<file path="src/rtl/multiplier_float_div_seq.sv">
// Sequential floating-point divider: result = OP1 / OP2.
// Restoring radix-2 mantissa division producing one quotient bit per clock,
// followed by a single normalise/round/range-check cycle. The exponent bias,
// rounding rule and exception behaviour match the combinational float
// multiplier, so the two units can be chained in the same IIR datapath.
module multiplier_float_div_seq #(
  parameter int WIDTH     = 32,
  parameter int WIDTH_exp = 8,
  parameter int WIDTH_mat = 23
) (
  input  logic             CLK,
  input  logic             RST,
  input  logic             start,
  input  logic [WIDTH-1:0] OP1,
  input  logic [WIDTH-1:0] OP2,
  input  logic             exce_in,
  output logic             busy,
  output logic             done,
  output logic             exce_out,
  output logic [WIDTH-1:0] result
);

  localparam int N    = WIDTH_mat + 3;     // quotient bits / DIV cycles
  localparam int MW   = WIDTH_mat + 1;     // mantissa width incl. hidden one
  localparam int EW   = WIDTH_exp + 2;     // signed exponent working width
  localparam int CW   = $clog2(N + 1);
  localparam int BIAS = 2 ** (WIDTH_exp - 1) - 1;

  localparam logic signed [EW-1:0] EXP_MIN = EW'(1);
  localparam logic signed [EW-1:0] EXP_MAX = EW'(2 ** WIDTH_exp - 2);
  localparam logic        [CW-1:0] CNT_LAST = CW'(N - 1);

  typedef enum logic [1:0] {
    IDLE,
    DIV,
    RND
  } state_t;

  state_t                 state;
  logic                   sign_q;
  logic [MW-1:0]          mb;
  logic [MW:0]            rem;        // partial remainder, always < 2*mb
  logic [N-1:0]           quo;
  logic [CW-1:0]          cnt;
  logic signed [EW-1:0]   exp_diff;
  logic                   dz;
  logic                   zr;
  logic                   exc_q;

  // Exponent difference of the incoming operands, biased and sign-extended.
  logic signed [EW-1:0]   exp_in;
  assign exp_in = $signed({2'b00, OP1[WIDTH-2 -: WIDTH_exp]})
                - $signed({2'b00, OP2[WIDTH-2 -: WIDTH_exp]})
                + $signed(EW'(BIAS));

  // Trial subtraction; the extra top bit is the borrow (negative result).
  logic [MW+1:0] trial;
  assign trial = {1'b0, rem} - {2'b00, mb};

  logic [WIDTH_mat-1:0]   mant;
  logic                   rnd;
  logic                   sticky;
  logic signed [EW-1:0]   exp_n;
  logic [WIDTH_mat:0]     mant_inc;
  logic [WIDTH_mat-1:0]   mant_f;
  logic signed [EW-1:0]   exp_f;
  logic                   range_bad;
  logic                   exc_final;

  // Normalise the quotient, round (increment only on round & sticky) and range-check.
  always_comb begin
    // NOTE: every signal written here gets a default first so no path leaves it unassigned (no latch).
    mant   = '0;
    rnd    = 1'b0;
    sticky = 1'b0;
    exp_n  = exp_diff;
    if (quo[N-1]) begin
      mant   = quo[N-2:2];
      rnd    = quo[1];
      sticky = quo[0] | (|rem);
      exp_n  = exp_diff;
    end else begin
      mant   = quo[N-3:1];
      rnd    = quo[0];
      sticky = |rem;
      exp_n  = exp_diff - EW'(1);
    end
    mant_inc  = {1'b0, mant} + (WIDTH_mat + 1)'(rnd & sticky);
    exp_f     = exp_n + EW'(mant_inc[WIDTH_mat]);
    mant_f    = mant_inc[WIDTH_mat] ? '0 : mant_inc[WIDTH_mat-1:0];
    range_bad = (exp_f < EXP_MIN) || (exp_f > EXP_MAX);
    // A zero dividend yields signed zero; its meaningless exponent is not range-checked.
    exc_final = exc_q | dz | (~zr & range_bad);
  end

  // Control FSM and datapath registers: capture, iterate, round, report.
  always_ff @(posedge CLK or negedge RST) begin
    if (!RST) begin
      // NOTE: sequential state uses non-blocking assignments so every register samples pre-edge values.
      state    <= IDLE;
      busy     <= 1'b0;
      done     <= 1'b0;
      exce_out <= 1'b0;
      result   <= '0;
      sign_q   <= 1'b0;
      mb       <= '0;
      rem      <= '0;
      quo      <= '0;
      cnt      <= '0;
      exp_diff <= '0;
      dz       <= 1'b0;
      zr       <= 1'b0;
      exc_q    <= 1'b0;
    end else begin
      done <= 1'b0;
      unique case (state)
        IDLE: begin
          if (start) begin
            sign_q   <= OP1[WIDTH-1] ^ OP2[WIDTH-1];
            mb       <= {1'b1, OP2[WIDTH_mat-1:0]};
            rem      <= {2'b01, OP1[WIDTH_mat-1:0]};
            exp_diff <= exp_in;
            dz       <= (OP2[WIDTH-2:0] == '0);
            zr       <= (OP1[WIDTH-2:0] == '0);
            exc_q    <= exce_in;
            quo      <= '0;
            cnt      <= '0;
            busy     <= 1'b1;
            state    <= DIV;
          end
        end
        DIV: begin
          if (!trial[MW+1]) begin
            rem <= {trial[MW-1:0], 1'b0};
          end else begin
            rem <= {rem[MW-1:0], 1'b0};
          end
          quo <= {quo[N-2:0], ~trial[MW+1]};
          cnt <= cnt + CW'(1);
          if (cnt == CNT_LAST) begin
            state <= RND;
          end
        end
        RND: begin
          busy  <= 1'b0;
          done  <= 1'b1;
          state <= IDLE;
          if (exc_final) begin
            exce_out <= 1'b1;
            result   <= '0;
          end else if (zr) begin
            exce_out <= 1'b0;
            result   <= {sign_q, {(WIDTH-1){1'b0}}};
          end else begin
            exce_out <= 1'b0;
            result   <= {sign_q, exp_f[WIDTH_exp-1:0], mant_f};
          end
        end
        default: state <= IDLE;
      endcase
    end
  end

endmodule

</file>
<file path="config.mk">
export PLATFORM = asap7
export DESIGN_NAME = multiplier_float_div_seq
export DESIGN_NICKNAME = d
export VERILOG_FILES = /design/src/rtl/multiplier_float_div_seq.sv
export SDC_FILE = /design/constraint.sdc
export NUM_CORES = 1
export LEC_CHECK = 0
export ABC_AREA = 1
export CORE_MARGIN = 1
export CORE_UTILIZATION = 60
export CORNER = BC
export CTS_BUF_LIST = BUFx4_ASAP7_75t_R
export DETAILED_ROUTE_END_ITERATION = 6
export DONT_BUFFER_PORTS = 1
export GPL_TIMING_DRIVEN = 0
export PLACE_DENSITY_LB_ADDON = 0.12
export SLEW_MARGIN = 15
export SYNTH_ARGS = -nofsm -noshare
export SYNTH_HDL_FRONTEND = slang
export SYNTH_SLANG_ARGS = --single-unit
export TNS_END_PERCENT = 30
</file>
<file path="constraint.sdc">
# times in ps, capacitances in fF
create_clock -name CLK -period 415 [get_ports CLK]
set_clock_uncertainty 10 [all_clocks]
set_input_delay 20.75 -clock CLK [delete_from_list [all_inputs] [get_ports CLK]]
set_output_delay 20.75 -clock CLK [all_outputs]
set_load 2 [all_outputs]
</file>
<file path="asap7_excerpts/config.mk">
# Some lines of asap7/config.mk
# A value set with ?= is a default, which the design's own settings replace.
export DONT_USE_CELLS          = *x1p*_ASAP7* *xp*_ASAP7*
export DONT_USE_CELLS          += SDF* ICG*
export IO_PLACER_H             ?= M4
export IO_PLACER_V             ?= M5
export PLACE_DENSITY ?= 0.60
export MIN_ROUTING_LAYER       ?= M2
export MIN_CLK_ROUTING_LAYER   ?= M4
export MAX_ROUTING_LAYER       ?= M7
</file>
<file path="asap7_excerpts/tech.lef">
# Some lines of asap7/lef/asap7_tech_1x_201209.lef
LAYER M1
  TYPE ROUTING ;
  DIRECTION VERTICAL ;
  PITCH 0.036 ;
  WIDTH 0.018 ;
END M1
LAYER M2
  TYPE ROUTING ;
  DIRECTION HORIZONTAL ;
  WIDTH 0.018 ;
  PITCH 0.045 0.036 ;
END M2
LAYER M3
  TYPE ROUTING ;
  DIRECTION VERTICAL ;
  PITCH 0.036 ;
  WIDTH 0.018 ;
END M3
LAYER M4
  TYPE ROUTING ;
  DIRECTION HORIZONTAL ;
  PITCH 0.048 ;
  WIDTH 0.024 ;
END M4
LAYER M5
  TYPE ROUTING ;
  DIRECTION VERTICAL ;
  PITCH 0.048 ;
  WIDTH 0.024 ;
END M5
LAYER M6
  TYPE ROUTING ;
  DIRECTION HORIZONTAL ;
  PITCH 0.064 ;
  WIDTH 0.032 ;
END M6
LAYER M7
  TYPE ROUTING ;
  DIRECTION VERTICAL ;
  PITCH 0.064 ;
  WIDTH 0.032 ;
  TYPE ROUTING ;
  DIRECTION VERTICAL ;
END M7
# Some lines of asap7/lef/asap7sc7p5t_28_R_1x_220121a.lef
SITE asap7sc7p5t
  CLASS CORE ;
  SIZE 0.054 BY 0.270 ;
END asap7sc7p5t
</file>
<file path="asap7_excerpts/setRC.tcl">
# Some lines of asap7/setRC.tcl
# Resistance in kohm and capacitance in fF, per um of wire. Final timing uses extracted values instead.
set_layer_rc -layer M2 -resistance 4.62311E-02 -capacitance 1.84542E-01
set_layer_rc -layer M3 -resistance 3.63251E-02 -capacitance 1.53955E-01
set_layer_rc -layer M4 -resistance 2.03083E-02 -capacitance 1.89434E-01
set_layer_rc -layer M5 -resistance 1.93005E-02 -capacitance 1.71593E-01
set_layer_rc -layer M6 -resistance 1.18619E-02 -capacitance 1.76146E-01
set_layer_rc -layer M7 -resistance 1.25311E-02 -capacitance 1.47030E-01
set_wire_rc -signal -resistance 3.23151E-02 -capacitance 1.73323E-01
set_wire_rc -clock -resistance 5.13971E-02 -capacitance 1.44549E-01
</file>
<file path="asap7_excerpts/cells.lib">
/* Excerpt of the cell library that the flow read, with its values unchanged. It holds, for a
   selection of cell families, the type with the most total area after synthesis (run 1). Some cells
   of the worst setup path after synthesis (run 1) are included. Delay tables are given for some
   arcs of that path. Of an arc's conditions, only those that set its delay on the path are kept.
   The other tables are samples, cut to their first index points. All files have the units and
   conditions of the first. Everything else is left out. */
/* asap7/lib/NLDM/asap7sc7p5t_AO_RVT_FF_nldm_211120.lib.gz */
library (asap7sc7p5t_AO_RVT_FF_nldm_211120) {
  delay_model : table_lookup;
  capacitive_load_unit (1,ff);
  leakage_power_unit : "1pW";
  time_unit : "1ps";
  voltage_unit : "1V";
  input_threshold_pct_fall : 50;
  input_threshold_pct_rise : 50;
  nom_temperature : 0;
  nom_voltage : 0.77;
  output_threshold_pct_fall : 50;
  output_threshold_pct_rise : 50;
  slew_lower_threshold_pct_fall : 10;
  slew_lower_threshold_pct_rise : 10;
  slew_upper_threshold_pct_fall : 90;
  slew_upper_threshold_pct_rise : 90;
  operating_conditions (PVT_0P77V_0C) {
    process : 1;
    temperature : 0;
    voltage : 0.77;
  }
  power_lut_template (power_template_7x7_x1) {
    variable_1 : input_transition_time;
    variable_2 : total_output_net_capacitance;
  }
  cell (AO21x1_ASAP7_75t_R) {
    area : 0.08748;
    leakage_power () {
      value : 82.0151;
    }
    pin (Y) {
      direction : output;
      function : "(A1 * A2) + (B)";
      max_capacitance : 46.08;
      internal_power () {
        related_pin : "B";
        when : "(!A1 * !A2)";
        rise_power (power_template_7x7_x1) {
          index_1 ("5, 10, 20");
          index_2 ("0.72, 1.44, 2.88");
          values ( \
            "0.124563, 0.130423, 0.135505", \
            "0.118582, 0.123404, 0.128664", \
            "0.11508, 0.119451, 0.125006" \
          );
        }
      }
    }
    pin (A1) {
      direction : input;
      capacitance : 0.620008;
    }
    pin (A2) {
      direction : input;
      capacitance : 0.634173;
    }
    pin (B) {
      direction : input;
      capacitance : 0.634463;
    }
  }
}
/* asap7/lib/NLDM/asap7sc7p5t_OA_RVT_FF_nldm_211120.lib.gz */
library (asap7sc7p5t_OA_RVT_FF_nldm_211120) {
  lu_table_template (delay_template_7x7_x1) {
    variable_1 : input_net_transition;
    variable_2 : total_output_net_capacitance;
  }
  cell (OAI21x1_ASAP7_75t_R) {
    area : 0.11664;
    leakage_power () {
      value : 91.5746;
    }
    pin (Y) {
      direction : output;
      function : "(!A1 * !A2) + (!B)";
      max_capacitance : 46.08;
      timing () {
        related_pin : "A2";
        timing_sense : negative_unate;
        timing_type : combinational;
        cell_fall (delay_template_7x7_x1) {
          index_1 ("5, 10, 20, 40, 80, 160, 320");
          index_2 ("0.72, 1.44, 2.88, 5.76, 11.52, 23.04, 46.08");
          values ( \
            "6.1407, 7.62529, 10.5357, 16.291, 27.7669, 50.6991, 96.5487", \
            "7.03989, 8.62288, 11.5487, 17.3292, 28.7951, 51.7664, 97.5718", \
            "8.36556, 10.1542, 13.3661, 19.3591, 30.8321, 53.7934, 99.5353", \
            "10.1684, 12.3779, 16.1787, 22.8269, 34.9538, 57.8568, 103.512", \
            "12.2802, 15.118, 19.957, 28.0669, 41.8763, 65.9036, 111.606", \
            "14.4928, 18.3007, 24.6923, 35.2034, 52.0272, 79.6169, 127.832", \
            "16.2646, 21.3055, 29.7408, 43.5864, 65.4117, 99.0525, 155.253" \
          );
        }
      }
    }
    pin (A1) {
      direction : input;
      capacitance : 1.23921;
    }
    pin (A2) {
      direction : input;
      capacitance : 1.07892;
    }
    pin (B) {
      direction : input;
      capacitance : 1.37889;
    }
  }
}
/* asap7/lib/NLDM/asap7sc7p5t_SIMPLE_RVT_FF_nldm_211120.lib.gz */
library (asap7sc7p5t_SIMPLE_RVT_FF_nldm_250407) {
  lu_table_template (delay_template_7x7) {
    variable_1 : input_net_transition;
    variable_2 : total_output_net_capacitance;
  }
  cell (FAx1_ASAP7_75t_R) {
    area : 0.20412;
    pin (CON) {
      direction : output;
      function : "(!A * !B) + (!A * !CI) + (!B * !CI)";
      max_capacitance : 46.08;
      timing () {
        related_pin : "CI";
        timing_sense : negative_unate;
        timing_type : combinational;
        when : "(!A * B)";
        cell_rise (delay_template_7x7) {
          index_1 ("5, 10, 20, 40, 80, 160, 320");
          index_2 ("0.72, 1.44, 2.88, 5.76, 11.52, 23.04, 46.08");
          values ( \
            "13.4748, 17.357, 24.9282, 39.8634, 69.5852, 128.93, 247.564", \
            "14.9002, 18.8075, 26.4331, 41.4159, 71.1427, 130.533, 249.192", \
            "17.9819, 21.8717, 29.5052, 44.5427, 74.3594, 133.754, 252.422", \
            "23.0376, 27.7676, 35.8551, 50.8996, 80.7694, 140.195, 258.893", \
            "29.8491, 36.0523, 46.5197, 63.7903, 93.7402, 153.196, 271.911", \
            "39.5308, 47.439, 60.9668, 83.2717, 119.301, 179.353, 298.026", \
            "53.6574, 63.7387, 81.1901, 110.409, 157.159, 230.078, 350.627" \
          );
        }
      }
    }
    pin (SN) {
      direction : output;
      function : "(A * B * !CI) + (A * !B * CI) + (!A * B * CI) + (!A * !B * !CI)";
      max_capacitance : 46.08;
    }
    pin (A) {
      direction : input;
      capacitance : 2.04328;
    }
    pin (B) {
      direction : input;
      capacitance : 2.24198;
    }
    pin (CI) {
      direction : input;
      capacitance : 1.65129;
    }
  }
  cell (NOR2x1_ASAP7_75t_R) {
    area : 0.08748;
    cell_leakage_power : 45.8729;
    leakage_power () {
      value : 45.8729;
    }
    pin (Y) {
      direction : output;
      function : "(!A * !B)";
      max_capacitance : 46.08;
    }
    pin (A) {
      direction : input;
      capacitance : 1.08944;
    }
    pin (B) {
      direction : input;
      capacitance : 1.10419;
    }
  }
}
/* asap7/lib/NLDM/asap7sc7p5t_SEQ_RVT_FF_nldm_220123.lib */
library (asap7sc7p5t_SEQ_RVT_FF_nldm_220123) {
  power_lut_template (passive_power_template_7x1) {
    variable_1 : input_transition_time;
  }
  cell (DFFASRHQNx1_ASAP7_75t_R) {
    area : 0.37908;
    leakage_power () {
      value : 190.671;
    }
    pin (QN) {
      direction : output;
      function : "IQN";
      max_capacitance : 46.08;
    }
    pin (CLK) {
      direction : input;
      capacitance : 0.503152;
      internal_power () {
        when : "(!D * !RESETN * !SETN * !QN)";
        rise_power (passive_power_template_7x1) {
          index_1 ("5, 10");
          values ( \
            "0.3345, 0.32966" \
          );
        }
      }
    }
    pin (D) {
      direction : input;
      capacitance : 0.623429;
    }
    pin (RESETN) {
      direction : input;
      capacitance : 0.802909;
    }
    pin (SETN) {
      direction : input;
      capacitance : 1.16446;
    }
    ff (IQN,IQNN) {
      clear : "!SETN";
      clocked_on : "CLK";
      next_state : "!D";
      preset : "!RESETN";
    }
  }
}
</file>
Word level (Yosys, flattened, before mapping)
Cells that the tools add are included.

Memory bits (read-only): 0. Memories: 0. Output and inout port bits: 35. Word-level logic and storage cells: 68. Bits in registers: 131. Bits of input ports: 68. Memory bits (writable): 0. Bits in latches: 0.

Muxes and demuxes: 21. Divide/modulo/power cells: 0. Add/sub/neg operators: 7. Shift operators: 0. Order comparisons: 2. Multiply operators: 0. Reductions and logical operators: 11. Eq/ne operators: 5. Bitwise gates (word level): 8.

Operators with widths (count): zero test 31 bit (2); one-hot mux 26 bit (2 select lines) (1); 2-to-1 mux 25 bit (2); one-hot mux 25 bit (2 select lines) (1); 2-to-1 mux 23 bit (2); 2-to-1 mux 32 bit (1); 2-to-1 mux 31 bit (1); 2-to-1 mux 26 bit (1); subtractor 25 x 24 -> 26 bit (1); OR reduction 25 bit (1); adder 23 x 1 -> 24 bit (1); adder 10 x 1 -> 10 bit (1); adder 9 x 8 -> 10 bit, second input constant (1); > comparator 10 x 9 -> 1 bit, second input constant (1); less-than comparator 10 x 2 -> 1 bit, second input constant (1); 2-to-1 mux 10 bit (1); one-hot mux 5 bit (2 select lines) (1); subtractor 10 x 2 -> 10 bit, second input constant (1); subtractor 8 x 8 -> 9 bit (1); AND reduction 2 bit (4); adder 5 x 1 -> 5 bit, second input constant (1); equality test 5 bit, second input constant (1); 2-to-1 mux 1 bit (5); 2-to-1 mux 5 bit (1); other kinds (13) (20).

Longest topological paths before layout
Gate-level depths: netlist (run 1).

Word-level depth: 11. Depth in mapped cells: 20. Gate-level depth less buffers: 19.

Worst setup path before layout (run 1)
OpenSTA, ideal clock, no wires.

Path type: register to register. Start: register rem[0]. End: register rem[17]. Clock period less this slack: 354.3 ps. Required time: 389.8 ps. Arrival time: 329.1 ps. Path buffers: 1. Library setup time: 15.2 ps. Path slack: 60.7 ps. Cell stages (with the launch flop): 19. Cells stage by stage: DFFASRHQNx1 > INVx1 > NOR2x1 > FAx1 > INVx1 > FAx1 > INVx1 > AO21x1 > AOI22x1 > AND3x1 > OA21x2 > OAI21x1 > AOI21x1 > AOI21x1 > OAI21x1 > BUFx2 > NOR2x1 > AO21x1 > AOI21x1.

Cells in the longest elaborated chain, start to end: 3.

Ends and longest elaborated chain: start, declared (RTL line 42) `logic [MW:0] rem;`; start signal, assigned (RTL line 121) `rem <= {2'b01, OP1[WIDTH_mat-1:0]};`; start signal, assigned (RTL line 134) `rem <= {trial[MW-1:0], 1'b0};`; start signal, assigned (RTL line 136) `rem <= {rem[MW-1:0], 1'b0};`; subtractor 25 x 24 -> 26 bit (RTL line 58) `assign trial = {1'b0, rem} - {2'b00, mb};`; 2-to-1 mux 25 bit (RTL line 133) `if (!trial[MW+1]) begin`; one-hot mux 25 bit (2 select lines) (RTL line 116) `unique case (state)`.

No other way between the ends. A chain may end at the register's enable or synchronous reset.

Worst setup path in the final report (run 1)
Start: register rem[0]. End: register rem[21].

Same word-level chain as after synthesis.

The excerpt's cells in the synthesized netlist (run 1)
Cells by type: DFFASRHQNx1 (count 131, area of all instances 49.659 µm²); AO21x1 (count 124, area of all instances 10.848 µm²); NOR2x1 (count 117, area of all instances 10.235 µm²); OAI21x1 (count 87, area of all instances 10.148 µm²); FAx1 (count 9, area of all instances 1.837 µm²); other types (31) (count 655, area of all instances 59.151 µm²); all cells (count 1123, area of all instances 141.878 µm²).

Cell delays on the worst setup path before layout (run 1)
OpenSTA, ideal clock, no wires.

Path type: register to register. Launch clock arrival: 0.0 ps.

Arc by arc: DFFASRHQNx1 (timing arc CLK -> QN, edge in and out rise -> fall, slew at the input 0.0 ps, fanout 2, load 1.76 fF, arc delay 40.3 ps, arrival at the output 40.3 ps); INVx1 (timing arc A -> Y, edge in and out fall -> rise, slew at the input 20.8 ps, fanout 3, load 2.65 fF, arc delay 15.6 ps, arrival at the output 55.9 ps); NOR2x1 (timing arc B -> Y, edge in and out rise -> fall, slew at the input 20.3 ps, fanout 1, load 1.65 fF, arc delay 12.1 ps, arrival at the output 68.0 ps); FAx1 (timing arc CI -> CON, edge in and out fall -> rise, slew at the input 16.8 ps, fanout 1, load 0.68 fF, arc delay 16.8 ps, arrival at the output 84.8 ps); INVx1 (timing arc A -> Y, edge in and out rise -> fall, slew at the input 29.9 ps, fanout 1, load 1.65 fF, arc delay 12.3 ps, arrival at the output 97.1 ps); FAx1 (timing arc CI -> CON, edge in and out fall -> rise, slew at the input 15.0 ps, fanout 1, load 0.68 fF, arc delay 16.3 ps, arrival at the output 113.3 ps); INVx1 (timing arc A -> Y, edge in and out rise -> fall, slew at the input 29.7 ps, fanout 2, load 2.29 fF, arc delay 14.4 ps, arrival at the output 127.8 ps); AO21x1 (timing arc B -> Y, edge in and out fall -> fall, slew at the input 17.9 ps, fanout 1, load 1.33 fF, arc delay 19.6 ps, arrival at the output 147.4 ps); AOI22x1 (timing arc A2 -> Y, edge in and out fall -> rise, slew at the input 10.9 ps, fanout 3, load 2.19 fF, arc delay 13.9 ps, arrival at the output 161.3 ps); AND3x1 (timing arc A -> Y, edge in and out rise -> rise, slew at the input 24.2 ps, fanout 1, load 0.61 fF, arc delay 20.2 ps, arrival at the output 181.5 ps); OA21x2 (timing arc A1 -> Y, edge in and out rise -> rise, slew at the input 8.8 ps, fanout 2, load 2.18 fF, arc delay 18.2 ps, arrival at the output 199.7 ps); OAI21x1 (timing arc A2 -> Y, edge in and out rise -> fall, slew at the input 10.9 ps, fanout 2, load 2.17 fF, arc delay 10.3 ps, arrival at the output 210.0 ps); AOI21x1 (timing arc A2 -> Y, edge in and out fall -> rise, slew at the input 14.6 ps, fanout 2, load 2.19 fF, arc delay 13.6 ps, arrival at the output 223.6 ps); AOI21x1 (timing arc A2 -> Y, edge in and out rise -> fall, slew at the input 20.4 ps, fanout 2, load 2.07 fF, arc delay 11.5 ps, arrival at the output 235.1 ps); OAI21x1 (timing arc A2 -> Y, edge in and out fall -> rise, slew at the input 15.6 ps, fanout 9, load 5.90 fF, arc delay 23.5 ps, arrival at the output 258.6 ps); BUFx2 (timing arc A -> Y, edge in and out rise -> rise, slew at the input 39.9 ps, fanout 10, load 10.94 fF, arc delay 34.3 ps, arrival at the output 292.9 ps); NOR2x1 (timing arc B -> Y, edge in and out rise -> fall, slew at the input 35.6 ps, fanout 1, load 0.63 fF, arc delay 10.2 ps, arrival at the output 303.1 ps); AO21x1 (timing arc B -> Y, edge in and out fall -> fall, slew at the input 12.0 ps, fanout 1, load 1.09 fF, arc delay 17.6 ps, arrival at the output 320.8 ps); AOI21x1 (timing arc A2 -> Y, edge in and out fall -> rise, slew at the input 9.2 ps, fanout 1, load 0.62 fF, arc delay 8.3 ps, arrival at the output 329.1 ps).

Arrival time: 329.1 ps. Required time: 389.8 ps. Path slack: 60.7 ps.

==> out/summary.txt, run 1 <==
status: complete, but fails checks
failing checks: hold timing
endpoints failing setup: 0
Routability Congestion: 0.5966
largest net degree at the start of global routing: 76
vias in the first global route: 10610
Num CTS Buffers: 17
via/cell ratio: 6.888
top_reg_cell synth: DFFASRHQNx1
R2R Path End: rem[21]$_DFFE_PN0P_
Reg2Reg Setup Slack: 21 ps
# port buffers: 0
Worst Setup EP: rem[21]$_DFFE_PN0P_
Worst Setup Path Type: reg2reg
TritonCTS clock tree: built
worst slew pin tran: 142.1 ps
critical path arrival: 426 ps
Fin. Hold Viols: 1
Post-DRT Antenna Nets: 0
Detail Placement HPWL: 2244 um
nets: 1567
fraction of layout cells with a size suffix above 1: 0.3076
Worst setup SP type: flip-flop
Clock H-tree levels: 4
clk buf depth: 2
clock sinks: 131
RSZ-0062 raised after global routing: no
I/O pin count: 103
hold slack: -0.8476 ps
worst rel slew slack: 0.5559
synthesized area per cell: 0.1263 um2
worst r2r src: rem[0]$_DFFE_PN0P_
DRT iter0 DRCs: 170
routed vias: 11120
area of the multi-input gates: 79.58 um2
FF/Latch Area: 49.66 um2
Final Cycle Share: 0.9504
Final Core Density: 0.7337
Critical path origin: rem[0]$_DFFE_PN0P_
worst path required time: 447 ps
worst-skew pair later-pin latency: 57 ps
P&R area growth vs syn: 19.92%
Leak: 90.18 nW
reg2reg path depth: 19
routed len/inst: 1.937 um
Critical Path End Type: flip-flop
# rows: 56
ys async rst share: 1.000
TNS Setup: 0 ps
Cell Pwr Density: 24060 nW/um2
Worst Hold Class: in2async
Unique masters post-synth: 36
Die H: 17.38 um
Worst-path clk slew: 17 ps
worst vdd ir: 7.375 mV
Synth Cell Area: 141.9 um2
Overflow after GRT: 0
die area: 302.0 um2
GRT Overall Usage: 0.1276
Max Slew Vio Count: 0
CTS root buf: BUFx4
crit path time final: 394.4 ps
Max Clock Freq: 2.535 GHz
post-synthesis cell count: 1123
Residual DRC: 0
Ys Warns: 1
Die Wd: 17.38 um
initial core utilization: 0.6119
critical path fanouts, max: 10
first-pass GRT wire length: 4996 um
ant diodes: 0
Yosys reg bits: 131
drt first pass iters: 4
total of max-cap violations: 0
Fill cells: 1256
setup bufs post-CTS: 0
Core Region: 231.9 um2
Seq/Total Area, Yosys: 0.3500
Total Wirelength: 3127 um
critical path, cell delays in order, from the launching register on:
cell and delay (ps):
DFFASRHQNx1 46, INVx1 18, NOR2x1 13, FAx1 18
INVx1 13, FAx1 17, INVx1 15, AO21x1 20
AOI22x1 16, AND3x1 21, OA21x2 20, OAI21x1 11
AOI21x1 14, AOI21x1 13, OAI21x1 28, BUFx3 29
OA21x2 22, NAND2x1 7, AOI21x1 9, BUFx2 14
cell families after synthesis:
logic type | Yosys count | synth area share
AO/OA/AOI/OAI | 328 | 0.2439
XOR/XNOR | 57 | 0.06443
adder cells (fa/ha/maj) | 17 | 0.02035
buffers and inverters | 239 | 0.08879
flip-flops | 131 | 0.3500
other | 1 | 0.0003083
AND/OR/NAND/NOR | 350 | 0.2322
stage by stage:
stage | std cells | setup WS [ps] | total power [W] | area, um2 | hold WS, ps
floorplan | 1253 | 60.73 | 0.003330 | 147.6 | -6.154
global placement | 1365 | 29.45 | 0.003528 | 150.8 | 2.485
detailed placement | 1365 | 28.90 | 0.003556 | 150.8 | 1.742
CTS | 1610 | 16.78 | 0.004063 | 169.3 | 0.1197
global route | 1614 | 6.291 | 0.004229 | 170.1 | 0.3826
finish | 1614 | 20.60 | 0.004093 | 170.1 | -0.8476
where the power goes:
group | total [W] | switching [W] | internal [W]
Sequential | 0.000906 | 0.000205 | 0.000701
Clock | 0.000307 | 0.000186 | 0.000121
Combinational | 0.00288 | 0.00147 | 0.00141
Total | 0.00409 | 0.00186 | 0.00223
Yosys cell counts (3+ instances only):
cell type    number  area share
OA21x2           26       0.019
OAI21x1          87       0.072
OR2x2             3      0.0018
XNOR2x2          23       0.026
OR4x1            17       0.012
MAJx2             8      0.0074
AND2x2           56       0.035
AOI21x1          45       0.037
INVx1           185       0.057
FAx1              9       0.013
OR5x1            11      0.0090
AND3x1           15      0.0092
NAND2x2           5      0.0051
XOR2x2           34       0.038
BUFx6f            7      0.0072
AO32x1           38       0.031
BUFx2            43       0.022
NAND2x1         107       0.066
NOR2x1          117       0.072
AO21x1          124       0.076
NAND3x1          11       0.012
DFFASRHQNx1     131        0.35
metal layers:
metal | track usage | wire length, um
M2 | 0.2621 | 984
M6 | 0 | 0
M3 | 0.2921 | 1699
M7 | 0 | 0
M4 | 0.02569 | 332
M5 | 0.03691 | 110
layout make-up:
cell class              instances  area share
multi-input cells             752      0.4677
flip-flops and latches        131      0.2919
repair buffers                218     0.09692
inverters                     187     0.04825
tie cells                     131     0.03368
plain buffers                  52     0.02597
well taps                     112     0.01920
clock buffers                  19     0.01140
clock inverters                12    0.004970
flip-flops by register name (all words and copies together), names as in the netlist:
register  flops
busy          1
cnt           5
done          1
dz            1
exc_q         1
exce_out      1
exp_diff     10
mb           24
quo          26
rem          25
result       32
sign_q        1
state         2
zr            1
cells in the final DEF (no fill, tap or decap), types with 3 or more instances in the layout:
cell         count
AND2x2          56
AND3x1          15
AO21x1         124
AO32x1          38
AOI21x1         45
BUFx2          256
BUFx4           19
BUFx6f           7
DFFASRHQNx1    131
FAx1             9
INVx1          185
INVx2            9
MAJx2            8
NAND2x1        107
NAND2x2          5
NAND3x1         11
NOR2x1         117
OA21x2          26
OAI21x1         87
OR2x2            3
OR4x1           17
OR5x1           11
TIEHIx1        131
XNOR2x2         23
XOR2x2          34
worst min-delay path by stage:
stage / from / to / slack [ps] / cells past startpoint
detailed placement: RST / exp_diff[9]$_DFFE_PN0P_ / 2 / 0
global placement: RST / quo[10]$_DFFE_PN0P_ / 2 / 0
finish: RST / quo[3]$_DFFE_PN0P_ / -0.8 / 4
CTS: OP1[2] / rem[2]$_DFFE_PN0P_ / 0.1 / 6
floorplan: RST / busy$_DFFE_PN0P_ / -6 / 0
global route: OP2[18] / mb[18]$_DFFE_PN0P_ / 0.4 / 5
what timing repair did:
| action | CTS | global route |
|---|---|---|
| endpoints found under the setup margin | 0 | 2 |
| endpoints found under the hold margin | 193 | 2 |
| hold buffers | 214 | 2 |
Note: power is estimated with default switching activity, not from simulation.
==> run 2, diff against run 1 <==
--- a/config.mk
+++ b/config.mk
@@ -9,7 +9,7 @@
 export CORE_MARGIN = 1
 export CORE_UTILIZATION = 60
 export CORNER = BC
-export CTS_BUF_LIST = BUFx4_ASAP7_75t_R
+export CTS_BUF_LIST = BUFx8_ASAP7_75t_R
 export DETAILED_ROUTE_END_ITERATION = 6
 export DONT_BUFFER_PORTS = 1
 export GPL_TIMING_DRIVEN = 0
==> run 2 against run 1 <==
Against the previous run:
- the run now ends clean
- die area unchanged
- via count decreased by 2.9%
- critical path depth unchanged
- combinational power decreased by 3%
- routed wire length decreased by 2.6%
- core utilization decreased by 0.69 points
- power increased by 0.74%
- hold slack improved by 2.5 ps
- clock power increased by 36%
- worst setup slack got worse by 1.4 ps
- first-iteration DRC count decreased by 7.1%
==> out/summary.txt, run 2 (synthesis gave the netlist of run 1 again) <==
fraction of layout cells with a size suffix above 1: 0.2897 (-0.01788)
clock sinks: 131 (unchanged)
CP delay by family, top: compound AO/OA/AOI/OAI gates
top flop regs: result (32), quo (26), rem (25)
Max Slew Vio Count: 0 (unchanged)
Buf/Inv on CP: 5 (unchanged)
critical path fanouts, max: 10 (unchanged)
Overflow after GRT: 0 (unchanged)
Worst-path clk slew: 12 ps (-5 ps)
Critical Path End Type: flip-flop
cell area after placement: 150.8 um2 (unchanged)
Top reg by flops: result
Clock H-tree levels: 4 (unchanged)
Fill cells: 1279 (+1.8%)
initial core utilization: 0.6119 (unchanged)
Detail Placement HPWL: 2244 um (unchanged)
fin area: 168.5 um2 (-0.93%)
nets: 1532 (-2.2%)
worst slew pin tran: 195.2 ps (+53.09 ps)
vias in the first global route: 10290 (-3.0%)
die area: 302.0 um2 (unchanged)
total of max-cap violations: 0 (unchanged)
Final Cycle Share: 0.9538 (+0.003432)
crit path time final: 395.8 ps (+1.424 ps)
Core Region: 231.9 um2 (unchanged)
Routability Congestion: 0.5966 (unchanged)
routed vias: 10790 (-2.9%)
critical path arrival: 419 ps (-7 ps)
worst rel slew slack: 0.3900 (-0.1659)
endpoints failing setup: 0 (unchanged)
CTS root buf: BUFx8
# port buffers: 0 (unchanged)
via/cell ratio: 6.835 (-0.76%)
Die Wd: 17.38 um (unchanged)
Worst Hold Class: in2reg
Residual DRC: 0 (unchanged)
CP Cell Sequence: INVx1 > NOR2x1 > FAx1 > INVx1 > FAx1 > INVx1 > AO21x1 > AOI22x1 > AND3x1 > OA21x2 > OAI21x1 > AOI21x1 > AOI21x1 > OAI21x1 > BUFx2 > AND2x2 > OAI21x1 > AOI21x1 > BUFx2
Max Clock Freq: 2.526 GHz (-0.36%)
status: finished clean
drt first pass iters: 4 (unchanged)
I/O pin count: 103 (unchanged)
largest net degree at the start of global routing: 99 (+30%)
ant diodes: 0 (unchanged)
commonest non-fill, non-tap cell in the layout: BUFx2
Num CTS Buffers: 17 (unchanged)
routed len/inst: 1.928 um (-0.46%)
Leak: 89.34 nW (-0.93%)
final cell count without fillers: 1579 (-2.2%)
Total Wirelength: 3045 um (-2.6%)
GRT Overall Usage: 0.1246 (-0.003037)
TritonCTS clock tree: built
Cell Pwr Density: 24460 nW/um2 (+1.7%)
first-pass GRT wire length: 4875 um (-2.4%)
RSZ-0062 raised after global routing: no
Worst Setup Path Type: reg2reg
Critical-path top delay cell: DFFASRHQNx1
P&R area growth vs syn: 18.80%
TNS Setup: 0 ps (unchanged)
placed cells: 1365 (unchanged)
worst vdd ir: 7.571 mV (+2.7%)
most frequent cells in the layout: BUFx2, INVx1, DFFASRHQNx1, TIEHIx1, AO21x1
clk buf depth: 2 (unchanged)
DRT iter0 DRCs: 158 (-7.1%)
Worst setup SP type: flip-flop
worst-skew pair later-pin latency: 49 ps (-8 ps)
# rows: 56 (unchanged)
worst path required time: 438 ps (-9 ps)
max FFs per register: 32 (unchanged)
Post-DRT Antenna Nets: 0 (unchanged)
slowest stage delay, CP: 44 ps (-2 ps)
Fin. Hold Viols: 0 (-1)
Die H: 17.38 um (unchanged)
[run 2: area by class of cell]
type | instances | area [um2] | share of cell area
buffer | 52 | 4.403 | 0.02612
clock buffer | 20 | 3.499 | 0.02076
clock inverter | 11 | 0.7582 | 0.004498
inverter | 187 | 8.209 | 0.04870
multi-input combinational | 752 | 79.58 | 0.4721
sequential | 131 | 49.66 | 0.2946
tap | 112 | 3.266 | 0.01938
tie | 131 | 5.730 | 0.03400
timing repair buffer | 183 | 13.44 | 0.07976
[run 2: worst paths after layout]
check / startpoint / to / slack (ps) / cells after the start
max: rem[0]$_DFFE_PN0P_ / rem[3]$_DFFE_PN0P_ / 19 / 19
min: OP2[25] / exp_diff[2]$_DFFE_PN0P_ / 2 / 5
max reg2reg: rem[0]$_DFFE_PN0P_ / rem[3]$_DFFE_PN0P_ / 19 / 19
min reg2reg: exp_diff[6]$_DFFE_PN0P_ / exp_diff[6]$_DFFE_PN0P_ / 29 / 1
max in group asynchronous: RST / result[31]$_DFFE_PN0P_ / 314 / 5
min in group asynchronous: RST / quo[11]$_DFFE_PN0P_ / 7 / 4
[run 2: report_power, final]
part           switching [W]  internal [W]  total [W]
combinational        0.00144       0.00135    0.00280
clock               0.000191      0.000228   0.000419
sequential          0.000205      0.000705   0.000909
[run 2: tightest hold or removal path: stages]
cell,delay (ps)
INVx1,7
FAx1,18
AOI21x1,8
NOR2x1,9
OAI21x1,7
[run 2: metal layers]
| metal | vias up | part of all wire | routed length [um] | track usage |
|---|---|---|---|---|
| M5 | 2 | 0.033 | 100 | 0.03409 |
| M4 | 96 | 0.11 | 324 | 0.02776 |
| M3 | 705 | 0.54 | 1653 | 0.2831 |
| M6 | 0 | 0 | 0 | 0 |
| M1 | 4178 | - | - | - |
| M7 | - | 0 | 0 | 0 |
| M2 | 5812 | 0.32 | 967 | 0.2575 |
[run 2: repair_timing]
action                     in CTS  in global routing
hold buffers                  182                  1
setup buffers                   0                  0
setup endpoints to repair       0                  1
hold endpoints to repair      190                  2
[run 2: stage by stage]
stage	hold slack (ps)	setup slack (ps)	power (W)	util
global placement	2.485	29.45	0.003528	0.6505
CTS	0.06239	16.89	0.004108	0.7265
floorplan	-6.154	60.73	0.003330	-
detailed placement	1.742	28.90	0.003556	0.6505
global route	1.350	5.743	0.004260	0.7269
finish	1.701	19.17	0.004123	0.7269
==> run 3, diff against run 2 <==
--- a/config.mk
+++ b/config.mk
@@ -5,7 +5,7 @@
 export SDC_FILE = /design/constraint.sdc
 export NUM_CORES = 1
 export LEC_CHECK = 0
-export ABC_AREA = 1
+export CORE_ASPECT_RATIO = 0.6
 export CORE_MARGIN = 1
 export CORE_UTILIZATION = 60
 export CORNER = BC
==> run 3 against run 2 <==
Against the previous run:
- register-to-register slack worse by 15 ps
- cell count fell by 15%
- largest power group unchanged
- maximum frequency shrank 3.7%
- critical path depth fell by 2
- routed wire length increased by 1.8%
- design area fell by 8.2%
- non-clock buffer count down 13
- power fell by 12%
- core utilization is 1.5 points higher
==> out/summary.txt, run 3 <==
Final Cycle Share: 0.9901 (+0.03634)
RSZ-0062 raised after global routing: yes
clock network power share: 0.114 (+0.012)
synthesized area per cell: 0.1406 um2 (+11%)
Fill cells: 1067 (-17%)
Reg2Reg Setup Slack: 4 ps (-15 ps)
hold_sp: OP2[30]
Routability Congestion: 0.6165 (+3.3%)
Fin. Hold Viols: 0 (unchanged)
Final Core Density: 0.7415 (+0.01463)
die area: 279.4 um2 (-7.5%)
Detail Placement HPWL: 2188 um (-2.5%)
worst path required time: 441 ps (+3 ps)
critical path fanouts, max: 4 (-6)
Die H: 13.35 um (-23%)
fin area: 154.7 um2 (-8.2%)
R2R Path End: rem[19]$_DFFE_PN0P_
worst rel slew slack: 0.2061 (-0.1839)
TritonCTS clock tree: built
Seq pwr share: 0.243 (+0.022)
Critical Path End Type: flip-flop
M3 usage: 0.2236 (-0.05949)
cell area after placement: 137.0 um2 (-9.2%)
Yosys reg bits: 131 (unchanged)
Synth Cell Area: 128.9 um2 (-9.1%)
wl on M2: 1183 um (+22%)
CTS root buf: BUFx8
first-pass GRT wire length: 4757 um (-2.4%)
Leak: 85.15 nW (-4.7%)
Ys Warns: 1 (unchanged)
I/O pin count: 103 (unchanged)
Die Wd: 20.92 um (+20%)
clk buf depth: 2 (unchanged)
Worst Setup EP: rem[19]$_DFFE_PN0P_
M3 wire len: 1283 um (-22%)
hold path depth: 4 (-1)
P&R area growth vs syn: 20.01%
worst-skew pair later-pin latency: 50 ps (about the same)
worst vdd ir: 11.35 mV (+50%)
# port buffers: 0 (unchanged)
Final Power: 0.003645 W (-12%)
fraction of layout cells with a size suffix above 1: 0.4021 (+0.1124)
clock sinks: 131 (unchanged)
Worst Setup Path Type: reg2reg
top_reg_cell synth: DFFASRHQNx1
vias in the first global route: 8953 (-13%)
status: finished clean
DRT iter0 DRCs: 305 (+93%)
Worst setup SP type: flip-flop
drt first pass iters: 4 (unchanged)
busiest grt layer: M2
post-synthesis cell count: 917 (-18%)
via/cell ratio: 7.845 (+15%)
GRT Overall Usage: 0.1359 (+0.01135)
ranking of synthesized cells by area: DFFASRHQNx1, XNOR2x2, AO21x1
nets: 1320 (-14%)
reg2reg path depth: 17 (-2)
Seq/Total Area, Yosys: 0.3853 (+0.03524)
Worst-path clk slew: 13 ps (+2 ps)
ys async rst share: 1.000 (unchanged)
most frequent cells in the layout: BUFx2, DFFASRHQNx1, TIEHIx1, INVx1, AO21x1
M4 GRT Util: 0.05556 (+0.02779)
largest net degree at the start of global routing: 100 (+1.0%)
TNS Setup: 0 ps (unchanged)
area share of the largest cell type after synthesis: 0.3853 (+0.03524)
max FFs per register: 32 (unchanged)
initial core utilization: 0.6179 (+0.006005)
most common library cells after synthesis: DFFASRHQNx1, INVx1, AO21x1
worst r2r src: rem[0]$_DFFE_PN0P_
DR WL M4: 552 um (+70%)
Overflow after GRT: 0 (unchanged)
ant diodes: 0 (unchanged)
M2 usage: 0.3733 (+0.1158)
Max Clock Freq: 2.434 GHz (-3.7%)
Max Slew Vio Count: 0 (unchanged)
cell taking the most area after synthesis: DFFASRHQNx1
P_int: 0.002197 W (-3.7%)
Worst Hold Class: in2reg
total of max-cap violations: 0 (unchanged)
Cell Pwr Density: 23570 nW/um2 (-3.7%)
Top reg by flops: result
critical path arrival: 437 ps (+18 ps)
commonest non-fill, non-tap cell in the layout: BUFx2
Core Region: 208.6 um2 (-10%)
final setup margin: 4.091 ps (-15.08 ps)
top-count cell post-synth: DFFASRHQNx1
Clock H-tree levels: 4 (unchanged)
Unique masters post-synth: 44 (+22%)
DP Worst Slack: -16.87 ps (-45.77 ps)
Num CTS Buffers: 17 (unchanged)
Total Wirelength: 3099 um (+1.8%)
Critical path origin: rem[0]$_DFFE_PN0P_
routed len/inst: 2.316 um (+20%)
# rows: 41 (-27%)
crit path time final: 410.9 ps (+15.08 ps)
endpoints failing setup: 0 (unchanged)
Switching Fraction: 0.3972 (-0.04915)
Residual DRC: 0 (unchanged)
Gate power share: 0.643 (-0.035)
top flop regs: result (32), quo (26), rem (25)
routed vias: 10500 (-2.8%)
Post-DRT Antenna Nets: 0 (unchanged)
Sw Pwr: 0.001448 W (-21%)
worst slew pin tran: 254.1 ps (+58.86 ps)
run 3: changes by cell type after synthesis, moves of 27 or more:
cell and change:
OAI22x1 +33, OAI21x1 -74, AOI21x1 -32, AO21x1 -36, NOR2x1 -95, OR3x1 +27, NAND2x1 -75, INVx1 -64
XNOR2x2 +41
run 3: area by class of cell:
cell class,count,area [um2],share of cell area
multi-input cells,619,70.45,0.4554
flip-flops and latches,131,49.66,0.3210
plain buffers,45,3.558,0.02300
repair buffers,177,13.37,0.08643
tie cells,131,5.730,0.03704
inverters,121,5.307,0.03431
clock inverters,14,1.079,0.006975
clock buffers,18,3.149,0.02036
well taps,82,2.391,0.01546
run 3: stage by stage:
step                      hold slack [ps]  instances
after floorplan                    -6.154       1047
after global placement              1.726       1129
after detailed placement            1.709       1129
after CTS                          0.3228       1328
after global routing                1.112       1338
final                               1.142       1338
run 3: metal layers:
metal	part of all wire	up-vias
M6	0	0
M2	0.38	5707
M5	0.025	0
M7	0	-
M1	-	3699
M3	0.41	996
M4	0.18	94
run 3: cell families after synthesis:
family / synth area share
and+or+nand+nor: 0.1930
DFF: 0.3853
buffers and inverters: 0.06854
other: 0.0003393
AOI/OAI and AO/OA: 0.2132
xor gates and xnor gates: 0.1071
adders and majority gates: 0.03258
run 3: power groups by stage:
stage,clock network [W],registers (W),logic (W)
after floorplan,0,0.000856,0.00194
after global routing,0.000433,0.000896,0.00242
after detailed placement,0,0.000888,0.00211
after global placement,0,0.000887,0.00210
after CTS,0.000417,0.000880,0.00226
final,0.000417,0.000885,0.00234
run 3: timing repair:
action,CTS,global route
setup buffers,2,10
gates cloned,0,0
hold buffers,165,1
endpoints found under the setup margin,13,41
endpoints found under the hold margin,191,1
pin swaps,1,15
run 3: worst min path at each step:
| stage | slack, ps | to |
|---|---|---|
| 6_report | 1 | exp_diff[9]$_DFFE_PN0P_ |
| 5_1_grt | 1 | rem[0]$_DFFE_PN0P_ |
| 4_1_cts | 0.3 | mb[15]$_DFFE_PN0P_ |
| 3_5_place_dp | 2 | cnt[1]$_DFFE_PN0P_ |
| 2_1_floorplan | -6 | busy$_DFFE_PN0P_ |
| 3_3_place_gp | 2 | mb[17]$_DFFE_PN0P_ |
run 3: critical path, cell delays in order (launching register included):
cell and delay [ps]:
DFFASRHQNx1 48, AND2x4 19, FAx1 14, INVx1 14
FAx1 24, INVx1 16, FAx1 23, AO21x1 19
AOI221x1 12, OR3x1 28, OA21x2 23, AOI221x1 19
AO211x2 27, AND4x2 30, OR3x1 13, AND3x1 19
XNOR2x2 21, AO21x1 13
